**src/rtl/golden_nonce_uart.sv**
```systemverilog
// golden_nonce_uart: queues golden nonces in a small FIFO and sends each as four 8N1 UART bytes, LSB byte first
module golden_nonce_uart #(
    parameter int BAUD_DIV  = 434,
    parameter int FIFO_LOG2 = 2
) (
    input  logic                 hash_clk,
    input  logic                 reset,
    input  logic                 nonce_valid,
    input  logic [31:0]          nonce,
    output logic                 tx,
    output logic                 busy,
    output logic                 overflow,
    output logic [FIFO_LOG2:0]   fifo_count
);
    localparam int DEPTH = 1 << FIFO_LOG2;
    typedef enum logic [1:0] {IDLE, START, DATA, STOP} state_t;
    state_t               state_q;
    logic [31:0]          mem_q [DEPTH];
    logic [FIFO_LOG2-1:0] wr_q, rd_q;
    logic [FIFO_LOG2:0]   cnt_q, cnt_d;
    logic                 ovf_q, tx_q;
    logic [31:0]          sh_q;
    logic [15:0]          baud_q;
    logic [2:0]           bit_q;
    logic [1:0]           byte_q;
    logic                 full, pop, push, baud_end;
    assign full       = cnt_q == (FIFO_LOG2+1)'(DEPTH);
    assign pop        = state_q == IDLE && cnt_q != '0;
    assign push       = nonce_valid && (!full || pop);
    assign baud_end   = baud_q == 16'(BAUD_DIV - 1);
    assign tx         = tx_q;
    assign busy       = state_q != IDLE || cnt_q != '0;
    assign overflow   = ovf_q;
    assign fifo_count = cnt_q;
    // next FIFO occupancy; a simultaneous push and pop leaves it unchanged
    always_comb cnt_d = (push && !pop) ? cnt_q + 1'b1 : (pop && !push) ? cnt_q - 1'b1 : cnt_q;
    // FIFO storage, wrapping pointers and the sticky drop flag
    always_ff @(posedge hash_clk) begin
        if (reset) begin
            wr_q  <= '0;
            rd_q  <= '0;
            cnt_q <= '0;
            ovf_q <= 1'b0;
        end else begin
            if (push) begin
                mem_q[wr_q] <= nonce;
                wr_q        <= wr_q + 1'b1;
            end
            if (pop) rd_q <= rd_q + 1'b1;
            cnt_q <= cnt_d;
            if (nonce_valid && !push) ovf_q <= 1'b1;
        end
    end
    // framing FSM; the shift register drops one bit per data bit so the next byte lands at bit 0
    always_ff @(posedge hash_clk) begin
        if (reset) begin
            state_q <= IDLE;
            tx_q    <= 1'b1;
            sh_q    <= '0;
            baud_q  <= '0;
            bit_q   <= '0;
            byte_q  <= '0;
        end else begin
            case (state_q)
                IDLE: if (pop) begin
                    state_q <= START;
                    tx_q    <= 1'b0;
                    sh_q    <= mem_q[rd_q];
                    byte_q  <= '0;
                    baud_q  <= '0;
                end
                START: if (baud_end) begin
                    state_q <= DATA;
                    bit_q   <= '0;
                    tx_q    <= sh_q[0];
                    baud_q  <= '0;
                end else baud_q <= baud_q + 1'b1;
                DATA: if (baud_end) begin
                    baud_q <= '0;
                    sh_q   <= sh_q >> 1;
                    if (bit_q == 3'd7) begin
                        state_q <= STOP;
                        tx_q    <= 1'b1;
                    end else begin
                        bit_q <= bit_q + 1'b1;
                        tx_q  <= sh_q[1];
                    end
                end else baud_q <= baud_q + 1'b1;
                STOP: if (baud_end) begin
                    baud_q <= '0;
                    if (byte_q != 2'd3) begin
                        byte_q  <= byte_q + 1'b1;
                        state_q <= START;
                        tx_q    <= 1'b0;
                    end else begin
                        state_q <= IDLE;
                        tx_q    <= 1'b1;
                    end
                end else baud_q <= baud_q + 1'b1;
                default: begin
                    state_q <= IDLE;
                    tx_q    <= 1'b1;
                end
            endcase
        end
    end
endmodule

```
**config.mk**
```make
export PLATFORM = ihp-sg13g2
export DESIGN_NAME = golden_nonce_uart
export DESIGN_NICKNAME = d
export VERILOG_FILES = /design/src/rtl/golden_nonce_uart.sv
export SDC_FILE = /design/constraint.sdc
export NUM_CORES = 1
export LEC_CHECK = 0
export BUFFER_PORTS_ARGS = -buffer_cell sg13g2_buf_2
export CAP_MARGIN = 20
export CORE_MARGIN = 30
export CORE_UTILIZATION = 55
export DETAILED_ROUTE_END_ITERATION = 6
export GPL_TIMING_DRIVEN = 0
export HOLD_SLACK_MARGIN = 0.1
export PLACE_DENSITY = 0.77
export SLEW_MARGIN = 20
export SYNTH_ARGS = -nofsm -noshare
export SYNTH_HDL_FRONTEND = slang
export SYNTH_SLANG_ARGS = --single-unit
```
**constraint.sdc**
```tcl
create_clock -name hash_clk -period 1.4 [get_ports hash_clk]
set_clock_uncertainty 0.2 [all_clocks]
set_input_delay 0.35 -clock hash_clk [delete_from_list [all_inputs] [get_ports hash_clk]]
set_output_delay 0.35 -clock hash_clk [all_outputs]
set_load 0.01 [all_outputs]
```
==> results of run 1 <==
-- worst register-to-register path, delay by kind of cell (launching register included) --
kind,cells,stage delay (ns)
AO/OA/AOI/OAI,1,0.12
AND/OR/NAND/NOR,3,0.33
flip-flops,1,0.19
buffers and inverters,9,0.68
-- kinds of logic (layout without fill, tap and decap cells) --
logic type | Yosys count | count (layout)
muxes | 194 | 194
other | 1 | 194
and+or+nand+nor | 156 | 156
xor gates and xnor gates | 6 | 6
buffers and inverters | 79 | 335
DFF | 194 | 194
AOI/OAI and AO/OA | 104 | 104
-- repair_timing --
action | in CTS | in global routing
resized for setup | 216 | 46
endpoints found under the setup margin | 195 | 189
setup buffers | 81 | 32
hold endpoints to repair | 128 | 0
hold buffers | 32 | 0
pin swaps | 29 | 37
-- sequential cells by signal, summed over array words and instances (netlist names), named ones only --
| register | cells |
|---|---|
| baud_q | 16 |
| fifo_count | 3 |
| bit_q | 3 |
| mem_q | 128 |
| overflow | 1 |
| state_q | 2 |
| sh_q | 32 |
| tx | 1 |
| rd_q | 2 |
| byte_q | 2 |
| wr_q | 2 |
-- layer usage --
metal   up-vias  part of all wire  GRT usage
Metal1     3572                 -          -
Metal2     3273              0.55     0.2122
Metal3      248              0.41     0.1225
Metal4        2             0.044   0.003459
Metal5        -           0.00049          0
-- layout make-up --
class,instances,area [sq um],share of cell area
Clock inverter,2,10.89,0.0004514
Multi-Input combinational cell,460,6995,0.2900
Clock buffer,49,1504,0.06237
Inverter,10,67.13,0.002784
Timing Repair Buffer,212,3364,0.1395
Sequential cell,194,9518,0.3947
Buffer,62,1248,0.05176
Tie cell,194,1408,0.05839
-- placed cells by master, fill, tap and decap left out, drive strengths merged, types with 23 or more instances in the layout --
master	n
nand3	46
buf	291
o21ai	43
nor2	23
mux2	162
a21oi	55
dlygate4sd3	32
tiehi	194
dfrbpq	194
mux4	32
-- power groups by stage --
stage / registers [mW] / clock network, mW / logic (mW)
2_1_floorplan: 9.27 / 0 / 1.51
3_3_place_gp: 9.39 / 0 / 1.79
3_5_place_dp: 9.43 / 0 / 1.88
4_1_cts: 9.37 / 5.12 / 2.22
5_1_grt: 9.46 / 5.38 / 2.46
6_report: 9.39 / 5.11 / 2.30
-- worst max-delay path by stage --
stage                               start  slack, ns  cells past startpoint                     to
2_1_floorplan      baud_q[4]$_SDFFE_PP0P_      -0.10                      7  sh_q[11]$_SDFFE_PP0P_
3_3_place_gp                     register      -0.34                      6  sh_q[15]$_SDFFE_PP0P_
3_5_place_dp      state_q[0]$_SDFFE_PP0P_      -0.82                     12  mem_q[0][9]$_DFFE_PP_
4_1_cts        fifo_count[1]$_SDFFE_PP0P_      -0.22                      6                   busy
5_1_grt           state_q[0]$_SDFFE_PP0P_      -0.31                     13   wr_q[1]$_SDFFE_PP0P_
6_report          state_q[0]$_SDFFE_PP0P_      -0.24                     13   wr_q[1]$_SDFFE_PP0P_
==> impl_results.md, run 1 <==
* Core area at 0.03055 sq mm
* Largest stage delay, worst path at 0.19 ns
* TritonCTS Buffers at 49
* Final Instance Area at 0.02412 sq mm
* Clock sinks at 194
* HP Class: reg -> reg
* Top post-synthesis cells by area: dfrbpq_1 (56%), mux2_1 (17%), mux4_1 (7.1%), a21oi_2 (2.5%), nand3_1 (2.4%)
* CTS tree: built
* Dominant synthesized flop cell: dfrbpq_1
* R2R Setup Slk at -0.24 ns
* Cells along the critical path: buf_8 -> or2_2 -> buf_8 -> nand3_1 -> buf_1 -> buf_1 -> buf_1 -> buf_1 -> buf_1 -> buf_1 -> buf_2 -> nand4_1 -> a21oi_1
* Largest family of logic cells by synthesized area: multiplexers
* Total power at 16.80 mW
* Cell taking the most area after synthesis: dfrbpq_1
* Min-Delay Endpoint: overflow$_SDFFE_PP0P_
* CTS H-tree depth at 5
* Metal3 routed WL at 14190 microns
* Metal4 WL at 1529 microns
* Gr ovfl total at 0
* Via density at 5.997
* Clock power frac at 0.304
* Taps Inserted at 0
* XOR/XNOR share of the synthesized area at 0.005092
* Synthesis-to-finish area growth at 40.99%
* Final period util at 1.173
* Most frequent cell on the critical path: buf_1
* Synth cell count leaders: dfrbpq_1 (194), mux2_1 (162), nand3_1 (46)
* Crit path buf inv count at 9
* Slowest cell on crit path: dfrbpq_2
* Final slew viol count at 0
* Post-synthesis sequential area ratio at 0.5556
* Synth warn at 1
* Worst Setup End Kind: register
* WL/cell at 29.57 microns
* RD Place Congestion at 0.4758
* Dpl cells at 1013
* Non-Filler Instances at 1183
* FF-to-FF End: wr_q[1]$_SDFFE_PP0P_
* Gr usage total at 0.08207
* Compound-Gate Fraction of Synth Area at 0.06587
* Minimum clock period at 1.643 ns
* Die W at 236.4 microns
* Actual slew at the worst max-slew pin at 0.3218 ns
* IO Count at 41
* TNS Setup at -32.98 ns
* Die area at 0.05586 sq mm
* DRC at 0
* Type of origin of the critical path: register
* CP Max Fanout at 3
* Internal at 13.82 mW
* Clk Latency, worst-skew pair at 0.38 ns
* Number of max-cap violations at 0
* Pwr Density at 696.7 mW/mm^2
* Seq pwr share at 0.559
* Max-fanout violation count at 1
* Layout fillers at 1024
* Site Rows at 46
* Number of setup violations in the final report at 181
* Post-synth top area share at 0.5556
* Worst Hold Depth at 2
* First-pass GRT wire length at 52330 microns
* Vias in the first global route at 7378
* Fmax at 0.6087 GHz
* Sw Ratio at 0.1775
* HPWL after DPL at 22210 microns
* Diodes inserted at 0
* FF-to-FF path depth at 13
* #FFs+latches synth at 194
* Share of cells above drive strength 1 at 0.2299
* Drt first-iter violations at 376
* NetSw at 2.983 mW
* NumNets Final at 1218
* Worst reg2reg startpoint: state_q[0]$_SDFFE_PP0P_
* WL Metal2 at 19240 microns
* Root Driver: buf_8
* Area after DPL at 0.01937 sq mm
* DRT antenna net count at 0
* Combinational Power Share at 0.137
* Initial core utilization at 0.5599
* Post-Syn Area at 0.01710 sq mm
* Worst slew margin at 0.8717
* Initial antenna violation count at 0
* IR drop worst, VDD at 8.208 mV
* Final hold violation count at 0
* DRT Wirelength at 34980 microns
* First drt pass iteration count at 5
* Clk slew on worst S/H paths at 0.03 ns
* Synth unique cells at 33
* Status: finished with violations
* Largest net degree at the start of global routing at 17
* Worst hold slack at 0.1014 ns
* Worst slack, placed at -0.8233 ns
* Synth Area per Inst at 23.30 sq um
* Top delay family on crit path: buffers and inverters
* Hold wc startpoint: overflow$_SDFFE_PP0P_
* Worst EP arrival at 1.68 ns
* Post-Route Utilization at 0.7894
* Leak Pwr at 651.2 nW
* PnR worst setup slack at -0.2428 ns
* Mux contribution to synthesized area at 0.2431
* Die height at 236.4 microns
* Post-Syn Instances at 734
* Worst EP required at 1.43 ns
* Unrepaired setup endpoints after global routing: true
* Most common cell in the netlist: dfrbpq_1
* Clk buf depth at 3
* Post-synthesis simple-gate area fraction at 0.08741
* Number of port buffers at 39
* Violated checks: max-fanout violations, negative setup slack
* CP Class: reg -> reg
* Vias at 7095
No activity file was read; power rests on OpenSTA's default activity.
==> run 2, diff against run 1 <==
--- a/config.mk
+++ b/config.mk
@@ -13,6 +13,7 @@
 export GPL_TIMING_DRIVEN = 0
 export HOLD_SLACK_MARGIN = 0.1
 export PLACE_DENSITY = 0.77
+export SKIP_LAST_GASP = 1
 export SLEW_MARGIN = 20
 export SYNTH_ARGS = -nofsm -noshare
 export SYNTH_HDL_FRONTEND = slang
==> impl_results.md, run 2 (synthesis gave the netlist of run 1 again) <==
* Violated checks: max-fanout violations, negative setup slack
* Number of port buffers at 39
* WL Metal2 at 19070 microns
* HPWL after DPL at 22210 microns
* Status: finished with violations
* Vias in the first global route at 7367
* Seq pwr share at 0.558
* Sw Ratio at 0.1777
* Initial core utilization at 0.5599
* CTS H-tree depth at 5
* Via density at 6.019
* Die W at 236.4 microns
* Clk slew on worst S/H paths at 0.03 ns
* Worst Setup End Kind: register
* Worst slew margin at 0.8712
* Share of cells above drive strength 1 at 0.2301
* Unrepaired setup endpoints after global routing: true
* CP Max Fanout at 3
* Core area at 0.03055 sq mm
* Final hold violation count at 0
* Initial antenna violation count at 0
* Worst EP arrival at 1.69 ns
* Largest registers: mem_q: 128 flops, sh_q: 32 flops, baud_q: 16 flops
* PnR worst setup slack at -0.2459 ns
* IO Count at 41
* DRT Wirelength at 34650 microns
* Most frequent cell on the critical path: buf_1
* Largest net degree at the start of global routing at 17
* Worst reg2reg startpoint: state_q[0]$_SDFFE_PP0P_
* Combinational Power Share at 0.137
* DRC at 0
* Hold wc startpoint: overflow$_SDFFE_PP0P_
* Final period util at 1.176
* Top delay family on crit path: buffers and inverters
* Site Rows at 46
* Diodes inserted at 0
* NetSw at 2.986 mW
* RD Place Congestion at 0.4758
* Gr ovfl total at 0
* IR drop worst, VDD at 8.201 mV
* Number of setup violations in the final report at 176
* Gr usage total at 0.08178
* Vias at 7114
* Cells along the critical path: buf_8 -> or2_2 -> buf_8 -> nand3_1 -> buf_1 -> buf_1 -> buf_1 -> buf_1 -> buf_1 -> buf_1 -> buf_1 -> buf_1 -> nand4_1 -> a21oi_1
* Drt first-iter violations at 387
* Taps Inserted at 0
* Most common cell after layout, fill and taps aside: tiehi
* Type of origin of the critical path: register
* Clock sinks at 194
* Area after DPL at 0.01937 sq mm
* CTS tree: built
* Most frequent cells in the layout: tiehi (194), dfrbpq_1 (186), mux2_1 (162), buf_1 (88), buf_8 (77)
* Biggest register: mem_q
* Final slew viol count at 0
* TNS Setup at -25.76 ns
* Metal3 routed WL at 14070 microns
* Layout fillers at 1024
* TritonCTS Buffers at 49
* Root Driver: buf_8
* Worst hold slack at 0.09958 ns
* Non-Filler Instances at 1182
* Max FFs per register at 128
* WL/cell at 29.32 microns
* Metal4 WL at 1456 microns
* Setup crit start: state_q[0]$_SDFFE_PP0P_
* Max-fanout violation count at 1
* Clk Latency, worst-skew pair at 0.38 ns
* Synthesis-to-finish area growth at 41.02%
* Crit path buf inv count at 10
* Dpl cells at 1013
* CP Class: reg -> reg
* Final Instance Area at 0.02412 sq mm
* First-pass GRT wire length at 52220 microns
* Pwr Density at 696.6 mW/mm^2
* Clock power frac at 0.305
* Total power at 16.80 mW
* Number of max-cap violations at 0
* Die area at 0.05586 sq mm
* Fmax at 0.6076 GHz
* NumNets Final at 1217
* Worst EP required at 1.44 ns
* Internal at 13.82 mW
* HP Class: reg -> reg
* Actual slew at the worst max-slew pin at 0.3230 ns
* Clk buf depth at 3
* Largest stage delay, worst path at 0.19 ns
* Slowest cell on crit path: dfrbpq_2
* Leak Pwr at 651.3 nW
* Minimum clock period at 1.646 ns
* Register area at 0.009518 sq mm
* DRT antenna net count at 0
* Die height at 236.4 microns
* First drt pass iteration count at 5
* Multi-input gate area at 0.007005 sq mm
run 2: changes by cell type in the layout (fill, tap and decap cells not counted), sizes merged:
| cell | previous run | this run |
|---|---|---|
| buf | 291 | 290 |
run 2: worst min-delay path, delay by kind of cell (launching register included):
| family | cells | cell delay, ns |
|---|---|---|
| flip-flops | 1 | 0.18 |
| buffers and inverters | 1 | 0.04 |
| AO/OA/AOI/OAI | 1 | 0.05 |
run 2: path summary, 6_finish.rpt:
kind / cells after the start / slack, ns / end
worst min-delay path: 2 / 0.1 / overflow$_SDFFE_PP0P_
worst max-delay path: 14 / -0.25 / wr_q[1]$_SDFFE_PP0P_
worst max register to register: 14 / -0.25 / wr_q[1]$_SDFFE_PP0P_
worst min register to register: 2 / 0.1 / overflow$_SDFFE_PP0P_
run 2: area by class of cell:
class,instances,area share
plain buffers,62,0.05198
clock buffers,49,0.06236
clock inverters,2,0.0004513
inverters,10,0.002783
multi-input cells,460,0.2904
flip-flops and latches,194,0.3946
tie cells,194,0.05837
repair buffers,211,0.1390
run 2: power groups by stage:
stage                     clock network (mW)  logic [mW]  registers [mW]
final                                   5.13        2.29            9.38
after global routing                    5.39        2.45            9.46
after floorplan                            0        1.51            9.27
after detailed placement                   0        1.88            9.43
after global placement                     0        1.79            9.39
after CTS                               5.12        2.21            9.37
run 2: through the flow:
step,setup slack [ns],utilization
3_5_place_dp,-0.8233,0.6341
4_1_cts,-0.2176,0.7753
2_1_floorplan,-0.1033,-
6_report,-0.2459,0.7896
5_1_grt,-0.3220,0.7896
3_3_place_gp,-0.3425,0.6230
run 2: timing repair:
| item | 4_1_cts | 5_1_grt |
|---|---|---|
| pin swaps | 28 | 46 |
| setup buffers | 81 | 33 |
| hold endpoints to repair | 128 | 0 |
| hold buffers | 32 | 0 |
| gates resized for setup | 208 | 56 |
| endpoints found under the setup margin | 195 | 189 |
run 2: metal layers:
metal | vias up | share of wire | global-route usage
Metal1 | 3581 | - | -
Metal4 | 10 | 0.042 | 0.003223
Metal3 | 247 | 0.41 | 0.1223
Metal2 | 3276 | 0.55 | 0.2114
Metal5 | - | 0.0015 | 0
==> run 3, diff against run 2 <==
--- a/config.mk
+++ b/config.mk
@@ -5,6 +5,7 @@
 export SDC_FILE = /design/constraint.sdc
 export NUM_CORES = 1
 export LEC_CHECK = 0
+export ABC_AREA = 1
 export BUFFER_PORTS_ARGS = -buffer_cell sg13g2_buf_2
 export CAP_MARGIN = 20
 export CORE_MARGIN = 30
==> impl_results.md, run 3 <==
* Status: finished with violations
* Violated checks: max-fanout violations, negative setup slack
* Leak Pwr at 529.3 nW
* CTS H-tree depth at 5
* CP Class: reg -> reg
* First drt pass iteration count at 5
* Via density at 7.089
* Final hold violation count at 0
* Diodes inserted at 0
* Final slew viol count at 0
* Pwr Density at 885.5 mW/mm^2
* Largest registers: mem_q: 128 flops, sh_q: 32 flops, baud_q: 16 flops
* Most frequent cell on the critical path: nand3_1
* Minimum clock period at 1.877 ns
* Metal4 usage at 0.02884
* DRT Wirelength at 67160 microns
* Clock sinks at 194
* Metal3 track demand over resource at 0.1718
* Metal4 WL at 13300 microns
* Vias at 11.95k
* Worst EP required at 1.45 ns
* PnR worst setup slack at -0.4768 ns
* Worst Setup End Kind: register
* Site Rows at 46
* Worst slew margin at 0.8901
* Die W at 234.5 microns
* Synth cell count leaders: o21ai_1 (265), dfrbpq_1 (194), nand2_1 (182)
* Number of max-cap violations at 0
* Clk buf depth at 3
* Gr usage total at 0.1317
* Worst EP arrival at 1.92 ns
* Most common cell in the netlist: o21ai_1
* Clk slew on worst S/H paths at 0.03 ns
* WL Metal2 at 29310 microns
* Slowest cell on crit path: nand3_1
* Initial antenna violation count at 0
* Layout fillers at 659
* Drt first-iter violations at 1388
* Max FFs per register at 128
* Grt peak-use layer: Metal2
* HPWL after DPL at 25410 microns
* IR drop worst, VDD at 17.90 mV
* Die height at 234.5 microns
* Type of origin of the critical path: register
* CTS tree: built
* GR Util Metal2 at 0.3487
* Clk Latency, worst-skew pair at 0.39 ns
* Die area at 0.05497 sq mm
* Vias in the first global route at 10.54k
* R2R Setup Slk at -0.48 ns
* Register area at 0.009533 sq mm
* Final period util at 1.341
* DRT antenna net count at 0
* Synth Area per Inst at 15.49 sq um
* Post-synthesis sequential area ratio at 0.5677
* HP Class: reg -> reg
* Largest stage delay, worst path at 0.21 ns
* Top post-synthesis cells by area: dfrbpq_1 (57%), o21ai_1 (14%), nand2_1 (7.9%), a21oi_1 (6.4%), inv_1 (3.4%)
* Max-fanout violation count at 1
* Core area at 0.03021 sq mm
* IO Count at 41
* Number of port buffers at 39
* Synth unique cells at 27
* DRC at 0
* Initial core utilization at 0.5541
* Post-synth top area share at 0.5677
* Biggest register: mem_q
* Largest net degree at the start of global routing at 17
* Actual slew at the worst max-slew pin at 0.2757 ns
* RD Place Congestion at 0.4857
* Post-Syn Instances at 1081
* Post-Syn Area at 0.01674 sq mm
* Most common cell after layout, fill and taps aside: o21ai_1
* CP Max Fanout at 3
* Taps Inserted at 0
* Root Driver: buf_8
* Most frequent cells in the layout: o21ai_1 (265), tiehi (194), dfrbpq_1 (178), dlygate4sd3_1 (127), buf_1 (116)
* TritonCTS Buffers at 49
* WL/cell at 39.86 microns
* Unrepaired setup endpoints after global routing: true
* Dominant synthesized flop cell: dfrbpq_1
* Worst slack, placed at -0.7740 ns
* Synth warn at 1
* Post-Route Utilization at 0.9027
* Fmax at 0.5328 GHz
* NumNets Final at 1720
* Synthesis-to-finish area growth at 62.91%
* First-pass GRT wire length at 81610 microns
* Cells along the critical path: nand2_2 -> buf_1 -> buf_2 -> inv_2 -> nand3_1 -> nor3_2 -> nand3_1 -> nor3_2 -> nand3_1 -> buf_1 -> nand2_2 -> a21oi_1
* Cell taking the most area after synthesis: dfrbpq_1
* Share of cells above drive strength 1 at 0.2374
* Metal3 routed WL at 24400 microns
* Number of setup violations in the final report at 187
* #FFs+latches synth at 194
* Gr ovfl total at 0
* Multi-input gate area at 0.006575 sq mm
==> run 3: cell types whose count changed in the layout (fill, tap and decap cells not counted), sizes merged, moves of 64 or more <==
cell         previous run  this run
a21oi                  55       119
dlygate4sd3            32       127
inv                    12       109
mux2                  162         0
nand2                  18       183
o21ai                  43       265
==> run 3: area by class of cell <==
class | count | share of cell area
clock inverter | 2 | 0.0003991
multi-input combinational | 708 | 0.2411
sequential | 194 | 0.3495
tie | 194 | 0.05162
clock buffer | 49 | 0.05515
buffer | 67 | 0.05568
timing repair buffer | 364 | 0.2231
inverter | 107 | 0.02342
==> run 3: path summary, 6_finish.rpt <==
check,startpoint,to,cells past startpoint
setup / recovery,baud_q[5]$_SDFFE_PP0P_,baud_q[14]$_SDFFE_PP0P_,12
hold / removal,mem_q[2][24]$_DFFE_PP_,mem_q[2][24]$_DFFE_PP_,2
setup reg to reg,baud_q[5]$_SDFFE_PP0P_,baud_q[14]$_SDFFE_PP0P_,12
hold reg to reg,mem_q[2][24]$_DFFE_PP_,mem_q[2][24]$_DFFE_PP_,2
==> run 3: critical path, delay by kind of cell (launching register included) <==
family / cells / cell delay, ns
buf+inv: 4 / 0.34
simple gates: 7 / 0.93
compound gates: 1 / 0.05
flops: 1 / 0.20
==> run 3: what timing repair did <==
action	4_1_cts	5_1_grt
gates cloned	0	0
setup buffers	118	53
hold endpoints to repair	134	3
hold buffers	125	2
pin swaps	41	53
gates resized for setup	337	158
endpoints found under the setup margin	189	194
==> run 3: power by group <==
part           internal (mW)  switching [mW]
logic                   3.80            4.34
clock network           3.41            1.98
registers               9.84           0.789
==> run 3: per-layer routing <==
layer | vias to the layer above | share of wire
Metal1 | 4762 | -
Metal2 | 5667 | 0.44
Metal3 | 1483 | 0.36
Metal4 | 33 | 0.20
Metal5 | - | 0.0022
==> run 3: per-stage QoR <==
step	std cells	setup TNS, ns	instance area [sq um]	hold slack, ns	power [mW]
floorplan	1274	-0.1829	18150	0.06234	12.95
global placement	1313	-46.90	18500	0.07478	13.90
detailed placement	1382	-109.11	19000	0.08165	14.27
CTS	1658	-11.79	26170	0.1000	21.89
global route	1685	-62.99	27270	0.1132	24.65
finish	1685	-51.52	27270	0.1036	24.15
==> run 3: kinds of logic (layout without fill, tap and decap cells) <==
group	after synthesis	in the layout	synth area share
flops	194	194	0.5677
other cells	1	194	0.0004335
compound gates	391	391	0.2134
xor+xnor	1	1	0.0008670
buf+inv	178	589	0.06990
simple gates	316	316	0.1477
